<file path="src/rtl/step_pulse_gen.sv">
// Step square-wave generator: fixed walk/jog/run paces or a timed multi-segment
// pace profile, with a saturating step counter driven by pulse rising edges.
module step_pulse_gen #(
  parameter int unsigned CNT_W     = 32,
  parameter int unsigned STEP_W    = 32,
  parameter int unsigned SEC_DIV   = 100000000,
  parameter int unsigned DEPTH     = 16,
  parameter int unsigned DUR_W     = 8,
  parameter int unsigned WALK_HALF = 1562500,
  parameter int unsigned JOG_HALF  = 781250,
  parameter int unsigned RUN_HALF  = 390625
) (
  input  logic                     CLK,
  input  logic                     RESET,
  input  logic                     START,
  input  logic [1:0]               MODE,
  input  logic                     prof_we,
  input  logic [$clog2(DEPTH)-1:0] prof_addr,
  input  logic [DUR_W-1:0]         prof_dur,
  input  logic [CNT_W-1:0]         prof_half,
  output logic                     pulse,
  output logic                     step_strobe,
  output logic [STEP_W-1:0]        steps,
  output logic [CNT_W-1:0]         half_period,
  output logic [$clog2(DEPTH)-1:0] seg_idx,
  output logic                     busy,
  output logic                     done
);
  // state   | meaning
  // S_IDLE  | stopped, pulse low, steps held
  // S_FIXED | constant pace from latched MODE 0-2
  // S_PROF  | walking through profile segments, one per prof_dur seconds
  // S_DONE  | profile finished, waiting for START to drop
  localparam logic [1:0] S_IDLE  = 2'd0;
  localparam logic [1:0] S_FIXED = 2'd1;
  localparam logic [1:0] S_PROF  = 2'd2;
  localparam logic [1:0] S_DONE  = 2'd3;

  localparam int unsigned AW    = $clog2(DEPTH);
  localparam int unsigned SEC_W = $clog2(SEC_DIV);

  logic [DUR_W-1:0]  r_tab_dur  [DEPTH];
  logic [CNT_W-1:0]  r_tab_half [DEPTH];

  logic [1:0]        r_state;
  logic [1:0]        r_mode;
  logic [CNT_W-1:0]  r_phase;
  logic [CNT_W-1:0]  r_half;
  logic [SEC_W-1:0]  r_sec;
  logic [DUR_W-1:0]  r_dur_left;
  logic [AW-1:0]     r_seg;
  logic              r_pulse;
  logic              r_strobe;
  logic [STEP_W-1:0] r_steps;

  logic              w_busy;
  logic              w_toggle;
  logic              w_rise;
  logic              w_tick;
  logic              w_seg_end;
  logic              w_last_seg;
  logic              w_to_done;
  logic              w_restart;
  logic [AW-1:0]     w_next_seg;
  logic [1:0]        w_entry_state;
  logic [CNT_W-1:0]  w_entry_half;
  logic [DUR_W-1:0]  w_entry_dur;

  // Table has no reset so a profile survives RESET; locked while it is being played.
  always_ff @(posedge CLK) begin
    if (!RESET && prof_we && (r_state != S_PROF)) begin
      r_tab_dur[prof_addr]  <= prof_dur;
      r_tab_half[prof_addr] <= prof_half;
    end
  end

  always_comb begin
    w_busy     = (r_state == S_FIXED) || (r_state == S_PROF);
    w_toggle   = (r_half != '0) && (r_phase == r_half);
    w_rise     = w_toggle && !r_pulse;
    w_tick     = (r_state == S_PROF) && (r_sec == SEC_W'(SEC_DIV - 1));
    w_seg_end  = w_tick && (r_dur_left == DUR_W'(1));
    w_next_seg = r_seg + AW'(1);
    w_last_seg = (r_seg == AW'(DEPTH - 1)) || (r_tab_dur[w_next_seg] == '0);
    w_to_done  = w_seg_end && w_last_seg;
    w_restart  = w_busy && (MODE != r_mode);

    w_entry_state = S_FIXED;
    w_entry_half  = '0;
    w_entry_dur   = '0;
    case (MODE)
      2'd0: w_entry_half = CNT_W'(WALK_HALF);
      2'd1: w_entry_half = CNT_W'(JOG_HALF);
      2'd2: w_entry_half = CNT_W'(RUN_HALF);
      default: begin
        if (r_tab_dur[0] == '0) begin
          w_entry_state = S_DONE;
        end else begin
          w_entry_state = S_PROF;
          w_entry_half  = r_tab_half[0];
          w_entry_dur   = r_tab_dur[0];
        end
      end
    endcase
  end

  always_ff @(posedge CLK) begin
    if (RESET) begin
      r_state    <= S_IDLE;
      r_mode     <= 2'd0;
      r_phase    <= CNT_W'(1);
      r_half     <= '0;
      r_sec      <= '0;
      r_dur_left <= '0;
      r_seg      <= '0;
      r_pulse    <= 1'b0;
      r_strobe   <= 1'b0;
      r_steps    <= '0;
    end else begin
      r_strobe <= 1'b0;
      if (!START) begin
        r_state    <= S_IDLE;
        r_phase    <= CNT_W'(1);
        r_half     <= '0;
        r_sec      <= '0;
        r_dur_left <= '0;
        r_seg      <= '0;
        r_pulse    <= 1'b0;
      end else if ((r_state == S_IDLE) || w_restart) begin
        r_state    <= w_entry_state;
        r_mode     <= MODE;
        r_half     <= w_entry_half;
        r_dur_left <= w_entry_dur;
        r_phase    <= CNT_W'(1);
        r_sec      <= '0;
        r_seg      <= '0;
        r_pulse    <= 1'b0;
      end else if (w_busy) begin
        r_phase <= w_toggle ? CNT_W'(1) :
                   ((r_half == '0) ? r_phase : r_phase + CNT_W'(1));
        r_pulse <= r_pulse ^ w_toggle;
        if (w_rise && !w_to_done) begin
          r_strobe <= 1'b1;
          if (r_steps != '1) r_steps <= r_steps + STEP_W'(1);
        end
        if (r_state == S_PROF) begin
          r_sec <= w_tick ? '0 : r_sec + SEC_W'(1);
          if (w_to_done) begin
            r_state <= S_DONE;
            r_pulse <= 1'b0;
            r_half  <= '0;
            r_phase <= CNT_W'(1);
          end else if (w_seg_end) begin
            // pulse level carries across the boundary; only the pace changes
            r_seg      <= w_next_seg;
            r_half     <= r_tab_half[w_next_seg];
            r_dur_left <= r_tab_dur[w_next_seg];
            r_phase    <= CNT_W'(1);
          end else if (w_tick) begin
            r_dur_left <= r_dur_left - DUR_W'(1);
          end
        end
      end else begin
        r_pulse <= 1'b0;
        r_half  <= '0;
      end
    end
  end

  assign pulse       = r_pulse;
  assign step_strobe = r_strobe;
  assign steps       = r_steps;
  assign half_period = r_half;
  assign seg_idx     = r_seg;
  assign busy        = w_busy;
  assign done        = (r_state == S_DONE);

endmodule

</file>
<file path="config.mk">
export PLATFORM = asap7
export DESIGN_NAME = step_pulse_gen
export DESIGN_NICKNAME = d
export VERILOG_FILES = /design/src/rtl/step_pulse_gen.sv
export SDC_FILE = /design/constraint.sdc
export NUM_CORES = 1
export LEC_CHECK = 0
export ABC_AREA = 1
export BUFFER_PORTS_ARGS = -buffer_cell BUFx2_ASAP7_75t_R
export CAP_MARGIN = 10
export CORE_MARGIN = 0.5
export CORE_UTILIZATION = 45
export CORNER = TC
export DETAILED_ROUTE_END_ITERATION = 6
export HOLD_SLACK_MARGIN = 6.0
export PLACE_DENSITY = 0.62
export SLEW_MARGIN = 5
export SYNTH_ARGS = -nofsm -noshare
export SYNTH_HDL_FRONTEND = slang
export SYNTH_SLANG_ARGS = --single-unit
export TNS_END_PERCENT = 5
</file>
<file path="constraint.sdc">
# times in ps, capacitances in fF
create_clock -name CLK -period 580 [get_ports CLK]
set_input_delay 0 -clock CLK [delete_from_list [all_inputs] [get_ports CLK]]
set_output_delay 0 -clock CLK [all_outputs]
set_load 2 [all_outputs]
</file>
## After elaboration in Yosys (flattened, before gate mapping)

Memory sizes are Yosys's and may differ from the RTL's.
Index checks and enable logic that the tools add are counted.
W data, S select, Z words.

| storage, ports and cells | value |
|---|---|
| bits in writable memories | 640 |
| bits in read-only memories | 0 |
| bits in registers | 141 |
| latch bits | 0 |
| memories kept | 2 |
| output and inout port bits | 72 |

| operators by class | value |
|---|---|
| equal/unequal tests | 15 |
| divide/modulo/power cells | 0 |
| muxes and demuxes | 32 |
| add/subtract/negate cells | 5 |
| reductions and logical operators | 36 |
| shift-type cells | 0 |
| bitwise logic cells | 5 |
| order comparisons | 0 |
| multiply operators | 0 |

Memory list:

| name | depth | bits a word | rd ports | clocked after Yosys merged registers in | write ports | RTL line | text |
|---|---|---|---|---|---|---|---|
| r_tab_half | 16 | 32 | 2 | 0 | 1 | 43 | `logic [CNT_W-1:0] r_tab_half [DEPTH];` |
| r_tab_dur | 16 | 8 | 2 | 0 | 1 | 42 | `logic [DUR_W-1:0] r_tab_dur [DEPTH];` |

Operator list:

| operator | number |
|---|---|
| $mux W32 | 11 |
| $pmux W32 S3 | 1 |
| $add A32 B1 Y32 const B | 2 |
| $mux W8 | 8 |
| $eq A32 B32 Y1 | 1 |
| $logic_not A32 Y1 | 1 |
| $ne A32 B32 Y1 const B | 1 |
| $reduce_bool A32 Y1 | 1 |
| $add A27 B1 Y27 const B | 1 |
| $eq A27 B27 Y1 const B | 1 |
| $mux W27 | 1 |
| $logic_not A8 Y1 | 2 |
| $mux W2 | 5 |
| $logic_and A1 B1 Y1 | 9 |
| $eq A8 B1 Y1 const B | 1 |
| $reduce_and A4 Y1 | 2 |
| $sub A8 B1 Y8 const B | 1 |
| $eq A2 B2 Y1 const B | 3 |
| $mux W1 | 6 |
| $reduce_and A2 Y1 | 3 |
| $reduce_bool A2 Y1 | 3 |
| $reduce_or A3 Y1 | 2 |
| $reduce_and A5 Y1 | 1 |
| $add A4 B1 Y4 const B | 1 |
| other kinds (16) | 25 |

## Longest topological paths before layout

Gate-level depths: netlist (run 1).
An unclocked memory read counts as a cell.

| logic depth | value |
|---|---|
| depth after elaboration | 9 |
| gate-level depth with buffers | 17 |
| gate-level depth less buffers | 15 |

## Worst setup path before layout (run 1)

OpenSTA, ideal clock, no wires.

| path | value |
|---|---|
| kind | register -> register |
| start point | register r_seg[0], in the netlist seg_idx[0] |
| end point | register r_dur_left[6] |
| required time | 559.2 ps |
| stages on the path, launching flop included | 17 |
| arrival | 416.6 ps |
| path buffers | 3 |
| setup slack | 142.6 ps |
| cells stage by stage | DFFHQNx1 -> BUFx4f -> NOR2x2 -> NAND2x2 -> XOR2x2 -> INVx2 -> BUFx6f -> NAND3x1 -> NAND2x1 -> NAND2x1 -> NOR2x1 -> AOI21x1 -> OA21x2 -> NOR2x1 -> BUFx3 -> AND2x2 -> NOR2x1 |

| on the way | value |
|---|---|
| longest elaborated chain between the ends | 7 |
| elaborated cells between the ends (all ways) | 13 |
| those cells by class | add/sub (1); eq/ne (2); mux (5); reduce/logical (4); memory (1) |

Ends and longest elaborated chain:

| element | RTL line | text |
|---|---|---|
| start, declared | 51 | `logic [AW-1:0] r_seg;` |
| start signal, assigned | 155 | `r_seg <= w_next_seg;` |
| $add A4 B1 Y4 | 83 | `w_next_seg = r_seg + AW'(1);` |
| $mem_v2 Z16 W8 | - |  |
| $logic_not A8 Y1 or $mux W8 (tied branches) | 84, 153 |  |
| $logic_or A1 B1 Y1 or $mux W8 (tied branches) | 84, 148 |  |
| $logic_and A1 B1 Y1 or $mux W8 (tied branches) | 85, 146 |  |
| $ne A2 B1 Y1 (no line) or $mux W8 (tied branches) | - |  |
| $reduce_and A4 Y1 (no line) or $mux W8 (tied branches) | - |  |
| end signal, assigned | 133 | `r_dur_left <= w_entry_dur;` |
| end signal, assigned | 157 | `r_dur_left <= r_tab_dur[w_next_seg];` |
| end signal, assigned | 160 | `r_dur_left <= r_dur_left - DUR_W'(1);` |
| end, declared | 50 | `logic [DUR_W-1:0] r_dur_left;` |

Parallel ways exist; a longest one is shown, timed or not. The select of a mux whose other input is x is not followed.
A chain may end at the register's enable or synchronous reset.

## Worst setup path in the final report (run 1)

| path | value |
|---|---|
| start point | register r_seg[1], in the netlist seg_idx[1] |
| end point | register r_steps[24], in the netlist steps[24] |

| on the way | value |
|---|---|
| longest elaborated chain between the ends | 8 |
| elaborated cells between the ends (all ways) | 9 |
| those cells by class | add/sub (1); eq/ne (1); reduce/logical (6); memory (1) |

Ends and longest elaborated chain:

| element | RTL line | text |
|---|---|---|
| $add A4 B1 Y4 | 83 |  |
| $mem_v2 Z16 W8 | - |  |
| $logic_not A8 Y1 | 84 | `w_last_seg = (r_seg == AW'(DEPTH - 1)) \|\| (r_tab_dur[w_next_seg] == '0);` |
| $logic_or A1 B1 Y1 (*) | 84 |  |
| $logic_and A1 B1 Y1 (*) | 85 | `w_to_done = w_seg_end && w_last_seg;` |
| $logic_not A1 Y1 (*) | 142 | `if (w_rise && !w_to_done) begin` |
| $logic_and A1 B1 Y1 (*) | 142 |  |
| $reduce_and A5 Y1 (no line) (*) | - |  |
| end signal, assigned | 144 | `if (r_steps != '1) r_steps <= r_steps + STEP_W'(1);` |
| end, declared | 54 | `logic [STEP_W-1:0] r_steps;` |

Every way passes the cells marked *; elsewhere a longest branch is shown, timed or not.

==> results of run 1 <==
[stage by stage]
step	hold WS [ps]	util
after floorplan	8.21	-
after global placement	49.9	0.461
after detailed placement	49.9	0.461
after CTS	6.80	0.492
after global routing	10.4	0.492
final	14.5	0.492
[registers in the layout, summed over array words and instances (netlist names), 4 cells and up]
name / flops
r_tab_half: 512
r_tab_dur: 128
half_period: 32
r_phase: 32
steps: 32
r_sec: 27
r_dur_left: 8
seg_idx: 4
[routing by layer]
layer / up-vias / global-route usage
M7: - / 0
M6: 2 / 0
M5: 2 / 0.0150
M4: 159 / 0.0273
M3: 1922 / 0.247
M2: 21900 / 0.318
M1: 15200 / -
[cell type report]
type | instances | area, sq um
clock buffers | 68 | 16.9
clock inverters | 11 | 1.72
fillers | 6361 | 630
inverters | 259 | 11.4
multi-input cells | 2988 | 298
flip-flops and latches | 781 | 228
well taps | 326 | 9.51
repair buffers | 526 | 43.6
[where the power goes]
group | switching, mW | total (mW) | internal, mW
combinational | 0.400 | 0.983 | 0.583
sequential | 0.276 | 2.44 | 2.17
clock | 0.587 | 1.20 | 0.614
[cell families after synthesis]
group / after synthesis
AO/OA/AOI/OAI: 1424
buffers and inverters: 609
AND/OR/NAND/NOR: 1490
flip-flops: 781
XOR/XNOR: 74
[worst max-delay path by stage]
stage                     from       endpoint  slack (ps)  depth (start not counted)
floorplan           seg_idx[0]  r_dur_left[6]         143                         16
global placement    seg_idx[1]      steps[24]          54                         14
detailed placement  seg_idx[1]  r_dur_left[4]          44                         13
CTS                 seg_idx[1]      steps[24]          26                         15
global route        seg_idx[1]      steps[24]           5                         15
finish              seg_idx[1]      steps[24]          22                         15
[cells in the mapped netlist, drive strengths merged]
library cell and count:
AOI211 4, OR3 109, DFFHQN 781, AOI21 127, AND3 84, AO32 17
AND2 51, BUF 350, NOR3 21, NAND3 53, AO22 104, OAI21 145
OR2 20, OA211 38, AND4 44, OAI22 19, XNOR2 33, INV 259
AOI221 6, AOI22 14, OR5 2, XOR2 41, OA21 110, NAND2 189
NOR2 901, AO21 730, OA22 92, AND5 4, OR4 12, AO221 18
[worst min-delay path, stage by stage]
cell and delay [ps]:
BUFx2 16, BUFx2 20, AND3x1 20, AND3x1 22, BUFx6f 25, AO21x1 27
[timing repair]
item | CTS | global route
endpoints found under the hold margin | 701 | 0
hold buffers | 270 | 0
gates resized for setup | 0 | 1
endpoints found under the setup margin | 0 | 1
==> flow_metrics.py, run 1 <==
metrics = {
    "run": {
        "drv_cap": 0,
    },
    "clock_tree": {
        "clk_pin_slew_ps": 19,
        "clk_latency_ps": 108,
        "cts_tree": "done",
        "cts_sinks": 781,
        "cts_setup_buffers": 0,
        "clk_path_buf_depth": 3,
        "htreeDepth": 2,
        "cts-root-buf": "BUFx8",
        "cts_buffers": 44,
    },
    "sta": {
        "fmax_ghz": 1.79,
        "slew_headroom": 0.229,
        "rsz0062_at_grt": "false",
        "min_period_over_period": 0.963,
        "setup_slack_ps": 21.7,
        "setup_viol": 0,
        "skew_ps": 13.8,
        "slew_violations": 0,
        "fin_crit_ps": 558,
        "hold_viol_final": 0,
        "tns_ps": 0,
        "worst_slew_pin_slew_ps": 247,
    },
    "power_and_ir_drop": {
        "power.density_nw_per_um2": 7590,
        "p_leak_nw": 518,
        "vdd_drop_max_mv": 3.06,
        "finalPower_mw": 4.63,
    },
    "yosys": {
        "seq_area_frac_synth": 0.404,
        "netlist_top_cells_area": "DFFHQNx1 40%, NOR2x1 14%, AO21x1 11%, BUFx2 4.3%, OAI21x1 3.0%",
        "syn_nets": 4428,
        "ys_warn_count": 1,
        "syn_avg_cell_area_sq_um": 0.129,
        "ys_ff_latch": 781,
        "netlist_area_sq_um": 564,
        "yosysUniqueCellTypes": 37,
        "synth_compound_area_frac": 0.265,
        "synth-xor-area-share": 0.0211,
        "synth_simple_gate_area_share": 0.243,
        "synth_top_area_frac": 0.404,
        "yosys.area.top_type": "DFFHQNx1",
        "synth_comb_area_leader": "compound AO/OA/AOI/OAI gates",
        "synth_adder_area_share": 0,
        "synthCells": 4378,
    },
    "worst_setup_path": {
        "cp-end-kind": "register",
        "cpMostUsedCell": "NOR2x1",
        "cp_top_family": "simple AND/OR/NAND/NOR gates",
        "critPathMaxFanout": 48,
        "crit-reg2reg-launch": "seg_idx[1]",
        "reg2reg_setup_slack_ps": 22,
        "worstPathArrival_ps": 645,
        "path_buf_inv": 3,
        "r2r_cells": 15,
        "worstReg2RegEnd": "steps[24]",
        "max_stage_delay_ps": 76,
        "path_cells": "NOR2x2 -> NAND2x2 -> XOR2x2 -> BUFx6f -> NOR3x1 -> NOR2x1 -> NOR2x1 -> NAND2x1 -> OAI21x1 -> AOI21x1 -> NAND2x2 -> BUFx3 -> OA21x2 -> NOR2x1 -> BUFx2",
        "start_kind": "register",
        "required_ps": 666,
        "critPathKind": "reg -> reg",
        "crit_slowest_cell": "DFFHQNx3",
    },
    "floorplanning": {
        "fp.dieW_um": 36.4,
        "initial_core_util": 0.455,
        "dieArea_sq_um": 1320,
        "pin_count": 122,
        "core_sq_um": 1240,
        "die_h_um": 36.4,
        "rows": 130,
    },
    "cells_and_area": {
        "num_antenna_cells": 0,
        "fin_cells": 4959,
        "final_common_cell": "NOR2x1",
        "fin_area_sq_um": 609,
        "fin_nets": 4650,
        "syn2layout_area_growth_pct": 8.13,
        "mostFrequentLayoutCells": "899 x NOR2x1, 779 x DFFHQNx1, 730 x AO21x1, 397 x BUFx2, 254 x INVx1",
        "drive_gt1_frac": 0.216,
    },
    "grt": {
        "grt_pass1_vias": 34200,
        "grt_max_degree": 74,
        "grt_overflow": 0,
        "grt_pass1_wl_mm": 20.5,
        "track_usage": 0.125,
    },
    "worst_hold_path": {
        "worstHoldPathType": "in -> reg",
        "worstHoldStart": "prof_addr[2]",
        "hold_path_end": "r_tab_half[6][30]",
        "min_path_cells": 6,
    },
    "outcome": {
        "status": "complete, no violations",
    },
    "routing": {
        "highest_layer": "M7",
        "ant_nets": 0,
        "drtPass1Iterations": 5,
        "wl_mm": 14.0,
        "wl_m2_mm": 5.94,
        "dr_wl_m4_mm": 1.30,
        "drtIter0Drc": 779,
        "viasPerCell": 7.90,
        "vias": 39200,
        "drc": 0,
        "wl_m3_mm": 6.56,
        "routedWlPerCell_um": 2.82,
    },
    "place": {
        "gp_congestion": 0.573,
        "portBuffers": 121,
        "dp_slack_ps": 44.5,
        "dp_hpwl_mm": 8.91,
        "dpl-instance-area_sq_um": 571,
        "placed_cells": 4610,
    },
}
Power figures use the tool's default switching activity.
==> inputs of run 2 (changes only) <==
--- a/config.mk
+++ b/config.mk
@@ -14,6 +14,7 @@
 export DETAILED_ROUTE_END_ITERATION = 6
 export HOLD_SLACK_MARGIN = 6.0
 export PLACE_DENSITY = 0.62
+export REMOVE_ABC_BUFFERS = 1
 export SLEW_MARGIN = 5
 export SYNTH_ARGS = -nofsm -noshare
 export SYNTH_HDL_FRONTEND = slang
==> run 2 against run 1 <==
Against the previous run: first-iteration DRC count increased by 26%; power increased by 0.78%; hold slack got worse by 1.1 ps; non-clock buffer count decreased by 12; die area unchanged; sequential cell count unchanged; sequential share of layout area increased by 0.073 points; global-route usage increased by 0.067 points.
==> flow_metrics.py, run 2 (synthesis gave the netlist of run 1 again) <==
metrics = {
    "grt": {
        "grt_overflow": 0,
        "grt_pass1_vias": 35000,
        "grt_max_degree": 104,
        "grt_pass1_wl_mm": 20.6,
        "track_usage": 0.125,
    },
    "place": {
        "portBuffers": 121,
        "dp_slack_ps": 16.3,
        "dp_hpwl_mm": 8.98,
        "gp_congestion": 0.581,
    },
    "sta": {
        "hold_viol_final": 0,
        "setup_slack_ps": 21.2,
        "fmax_ghz": 1.79,
        "min_period_over_period": 0.963,
        "tns_ps": 0,
        "slew_headroom": 0.347,
        "slew_violations": 0,
        "hold_slack_ps": 13.3,
        "rsz0062_at_grt": "false",
        "skew_ps": 12.3,
        "setup_viol": 0,
        "fin_crit_ps": 559,
        "worst_slew_pin_slew_ps": 209,
    },
    "worst_setup_path": {
        "cp-end-kind": "register",
        "start_kind": "register",
        "critPathKind": "reg -> reg",
        "critPathLaunch": "seg_idx[1]",
        "critPathMaxFanout": 48,
        "worstPathArrival_ps": 646,
        "required_ps": 667,
        "crit-reg2reg-launch": "seg_idx[1]",
    },
    "cells_and_area": {
        "reg_top3": "r_tab_half (512), r_tab_dur (128)",
        "largest_reg_flops": 512,
        "num_antenna_cells": 0,
        "final_common_cell": "NOR2x1",
        "nFillCells": 6333,
        "drive_gt1_frac": 0.214,
        "regMostFlops": "r_tab_half",
        "fin_nets": 4638,
        "multi_input_area_sq_um": 298,
        "regArea_sq_um": 228,
        "mostFrequentLayoutCells": "899 x NOR2x1, 779 x DFFHQNx1, 730 x AO21x1, 401 x BUFx2, 254 x INVx1",
        "syn2layout_area_growth_pct": 7.92,
    },
    "clock_tree": {
        "htreeDepth": 2,
        "cts_setup_buffers": 0,
        "cts-root-buf": "BUFx8",
        "cts_tree": "done",
        "clk_latency_ps": 108,
        "cts_buffers": 44,
        "clk_path_buf_depth": 3,
        "clk_pin_slew_ps": 17,
        "cts_sinks": 781,
    },
    "routing": {
        "wl_mm": 14.1,
        "drc": 0,
        "drtPass1Iterations": 4,
        "vias": 39700,
        "routedWlPerCell_um": 2.84,
        "ant_nets": 0,
        "viasPerCell": 8.02,
        "drtIter0Drc": 979,
    },
    "worst_hold_path": {
        "worstHoldStart": "MODE[0]",
        "worstHoldPathType": "in -> reg",
    },
    "outcome": {
        "status": "complete, no violations",
    },
    "floorplanning": {
        "rows": 130,
        "initial_core_util": 0.455,
        "core_sq_um": 1240,
        "fp.dieW_um": 36.4,
        "dieArea_sq_um": 1320,
        "die_h_um": 36.4,
        "pin_count": 122,
    },
    "power_and_ir_drop": {
        "vdd_drop_max_mv": 3.25,
        "p_leak_nw": 514,
        "power.density_nw_per_um2": 7670,
    },
    "run": {
        "drv_cap": 0,
    },
}
==> run 2: timing repair <==
item                       4_1_cts  5_1_grt
resized for setup                0        1
setup endpoints to repair        0       11
hold buffers                   273        0
hold endpoints to repair       700        0
==> run 2: per-layer routing <==
metal	wire [um]	up-vias	track usage	share of wire
M1	-	15200	-	-
M2	5900	22300	0.320	0.42
M3	6790	2051	0.255	0.48
M4	1200	173	0.0191	0.086
M5	175	0	0.0136	0.012
M6	0	0	0	0
M7	0	-	0	0
==> run 2: cell type report <==
type,instances,share of cell area
timing repair buffer,514,0.0686
multi-input combinational,2988,0.491
inverter,259,0.0188
sequential,781,0.374
clock inverter,11,0.00228
clock buffer,70,0.0295
tap,326,0.0156
==> run 2: stage by stage <==
| step | cells | power, mW | instance area, sq um | util |
|---|---|---|---|---|
| finish | 4949 | 4.66 | 608 | 0.491 |
| global route | 4949 | 4.78 | 608 | 0.491 |
| CTS | 4949 | 4.67 | 608 | 0.491 |
| detailed placement | 4595 | 3.42 | 569 | 0.459 |
| global placement | 4595 | 3.42 | 569 | 0.459 |
| floorplan | 4028 | 3.30 | 538 | - |
==> run 2: critical path, stage by stage, from the launching register on <==
cell and delay [ps]:
DFFHQNx3 98, NOR2x2 32, NAND2x2 27, XOR2x2 46
BUFx6f 47, NOR3x1 38, NOR2x1 28, NOR2x1 17
NAND2x1 20, OAI21x1 27, AOI21x1 38, NAND2x2 18
BUFx3 36, OA21x2 33, NOR2x1 11
==> run 2: power breakdown <==
part	switching (mW)	internal [mW]	total, mW
registers	0.277	2.17	2.45
clock network	0.585	0.651	1.24
logic	0.401	0.583	0.984
==> run 2: worst paths after layout <==
check / end / slack, ps / cells after the start
setup / recovery: steps[24] / 21 / 14
hold / removal: half_period[12] / 13 / 7
setup reg to reg: steps[24] / 21 / 14
hold reg to reg: steps[31] / 61 / 1
==> inputs of run 3 (changes only) <==
--- a/config.mk
+++ b/config.mk
@@ -6,6 +6,7 @@
 export NUM_CORES = 1
 export LEC_CHECK = 0
 export ABC_AREA = 1
+export ABC_CLOCK_PERIOD_IN_PS = 520
 export BUFFER_PORTS_ARGS = -buffer_cell BUFx2_ASAP7_75t_R
 export CAP_MARGIN = 10
 export CORE_MARGIN = 0.5
==> constraint.sdc (replaced) <==
# times in ps, capacitances in fF
create_clock -name CLK -period 520 [get_ports CLK]
set_input_delay 0 -clock CLK [delete_from_list [all_inputs] [get_ports CLK]]
set_output_delay 0 -clock CLK [all_outputs]
set_load 2 [all_outputs]
==> run 3 against run 2 <==
Against the previous run: count of clock-buffer cells in the layout rose by 3; non-clock buffer count rose by 10; clock power rose by 17%; sequential cell count did not move; largest power group unchanged; critical path type unchanged; highest routed layer unchanged; worst setup slack got worse by 0.77 ps; sequential power rose by 11%; largest cell class unchanged; clock skew rose by 0.48 ps.
==> flow_metrics.py, run 3 (synthesis gave the netlist of run 1 again) <==
metrics = {
    "worst_setup_path": {
        "path_buf_inv": 4,
        "required_ps": 609,
        "max_stage_delay_ps": 73,
        "critPathMaxFanout": 14,
        "reg2reg_setup_slack_ps": 20,
        "cpMostUsedCell": "NOR2x1",
        "crit_slowest_cell": "DFFHQNx3",
        "start_kind": "register",
        "critPathKind": "reg -> reg",
        "path_cells": "NOR2x2 -> BUFx3 -> XOR2x2 -> BUFx6f -> OAI21x1 -> NAND2x1 -> NOR2x1 -> NOR2x1 -> NOR2x1 -> NAND2x1 -> OAI21x1 -> AOI21x1 -> INVx1 -> BUFx6f -> AO21x1 -> AOI21x1",
        "cp_top_family": "buffers and inverters",
        "worstPathArrival_ps": 589,
        "cp-end-kind": "register",
    },
    "floorplanning": {
        "fp.dieW_um": 36.4,
        "dieArea_sq_um": 1320,
        "initial_core_util": 0.455,
        "rows": 130,
        "pin_count": 122,
        "core_sq_um": 1240,
        "die_h_um": 36.4,
    },
    "sta": {
        "slew_violations": 0,
        "worst_slew_pin_slew_ps": 195,
        "hold_slack_ps": 11.5,
        "setup_viol": 0,
        "hold_viol_final": 0,
        "slew_headroom": 0.391,
        "skew_ps": 12.8,
        "rsz0062_at_grt": "false",
        "fin_crit_ps": 500,
        "tns_ps": 0,
        "fmax_ghz": 2.00,
        "min_period_over_period": 0.961,
    },
    "clock_tree": {
        "cts_tree": "done",
        "cts_sinks": 781,
        "cts_buffers": 45,
        "clk_path_buf_depth": 3,
        "cts-root-buf": "BUFx8",
        "clk_pin_slew_ps": 19,
        "htreeDepth": 2,
        "clk_latency_ps": 110,
    },
    "cells_and_area": {
        "syn2layout_area_growth_pct": 8.63,
        "nFillCells": 6405,
        "reg_top3": "r_tab_half (512), r_tab_dur (128)",
        "largest_reg_flops": 512,
        "final_common_cell": "NOR2x1",
        "regMostFlops": "r_tab_half",
        "num_antenna_cells": 0,
        "fin_nets": 4649,
        "mostFrequentLayoutCells": "899 x NOR2x1, 779 x DFFHQNx1, 730 x AO21x1, 404 x BUFx2, 254 x INVx1",
        "drive_gt1_frac": 0.217,
    },
    "place": {
        "portBuffers": 121,
        "gp_congestion": 0.574,
        "dp_hpwl_mm": 8.82,
    },
    "power_and_ir_drop": {
        "power_frac_comb": 0.209,
        "power.density_nw_per_um2": 8630,
        "vdd_drop_max_mv": 3.65,
        "seq_power_share": 0.516,
        "finalPower_mw": 5.28,
        "p_leak_nw": 522,
        "clock_power_share": 0.275,
        "intPower_mw": 3.84,
        "power_switching_mw": 1.44,
        "p_sw_frac": 0.272,
    },
    "grt": {
        "grt_pass1_vias": 34100,
        "grt_pass1_wl_mm": 20.4,
        "track_usage": 0.124,
        "grt_max_degree": 81,
        "grt_overflow": 0,
    },
    "routing": {
        "drtPass1Iterations": 4,
        "wl_mm": 14.0,
        "vias": 39500,
        "routedWlPerCell_um": 2.81,
        "ant_nets": 0,
        "drc": 0,
        "viasPerCell": 7.95,
        "drtIter0Drc": 922,
    },
    "worst_hold_path": {
        "worstHoldPathType": "in -> reg",
    },
    "run": {
        "drv_cap": 0,
    },
    "outcome": {
        "status": "complete, no violations",
    },
}
run 3: cell count changes in the layout (fill, tap and decap cells not counted), moves of 2 or more:
cell        change
BUFx2           +3
BUFx10          +5
CKINVDCx16      +2
BUFx24          +2
BUFx6f          +6
BUFx3           -5
BUFx12f         +2
INVx3           -5
run 3: worst paths after layout:
kind	startpoint	end	cells after the start
max	seg_idx[0]	half_period[14]	16
min	START	step_strobe	7
max reg2reg	seg_idx[0]	half_period[14]	16
min reg2reg	steps[31]	steps[31]	1
run 3: layout make-up:
| class | count | area [sq um] | area share |
|---|---|---|---|
| multi-input cells | 2988 | 299 | 0.488 |
| flip-flops and latches | 781 | 228 | 0.372 |
| repair buffers | 524 | 43.8 | 0.0715 |
| clock buffers | 73 | 18.7 | 0.0306 |
| inverters | 259 | 11.4 | 0.0187 |
| well taps | 326 | 9.51 | 0.0155 |
| clock inverters | 11 | 2.39 | 0.00390 |
run 3: per-stage QoR:
stage          cell area, sq um  std cells  setup WS [ps]  utilization
3_3_place_gp                571       4602           31.6        0.460
2_1_floorplan               538       4028          -1043            -
3_5_place_dp                571       4602           30.4        0.460
6_report                    612       4962           20.5        0.494
4_1_cts                     612       4961           18.1        0.494
5_1_grt                     612       4962           3.91        0.494
run 3: what timing repair did:
action,CTS,global route
setup buffers,0,1
setup endpoints to repair,0,57
hold endpoints to repair,704,0
hold buffers,275,0
resized for setup,0,7
run 3: layer usage:
| metal | vias up | wire, um | global-route usage |
|---|---|---|---|
| M1 | 15200 | - | - |
| M2 | 22000 | 5860 | 0.317 |
| M3 | 2118 | 6600 | 0.247 |
| M4 | 172 | 1280 | 0.0228 |
| M5 | 0 | 214 | 0.0160 |
| M6 | 0 | 0 | 0 |
| M7 | - | 0 | 0 |
run 3: tightest hold or removal path, stage by stage:
cell,delay (ps)
BUFx2,15
BUFx2,17
BUFx2,18
BUFx2,20
INVx1,20
NOR2x1,23
AND3x1,20
run 3: power groups by stage:
stage                     Sequential [mW]  Combinational, mW  Clock (mW)
after floorplan                      2.74              0.933           0
after global placement               2.79               1.03           0
after detailed placement             2.78               1.04           0
after CTS                            2.73               1.10        1.46
after global routing                 2.75               1.16        1.51
final                                2.73               1.10        1.45
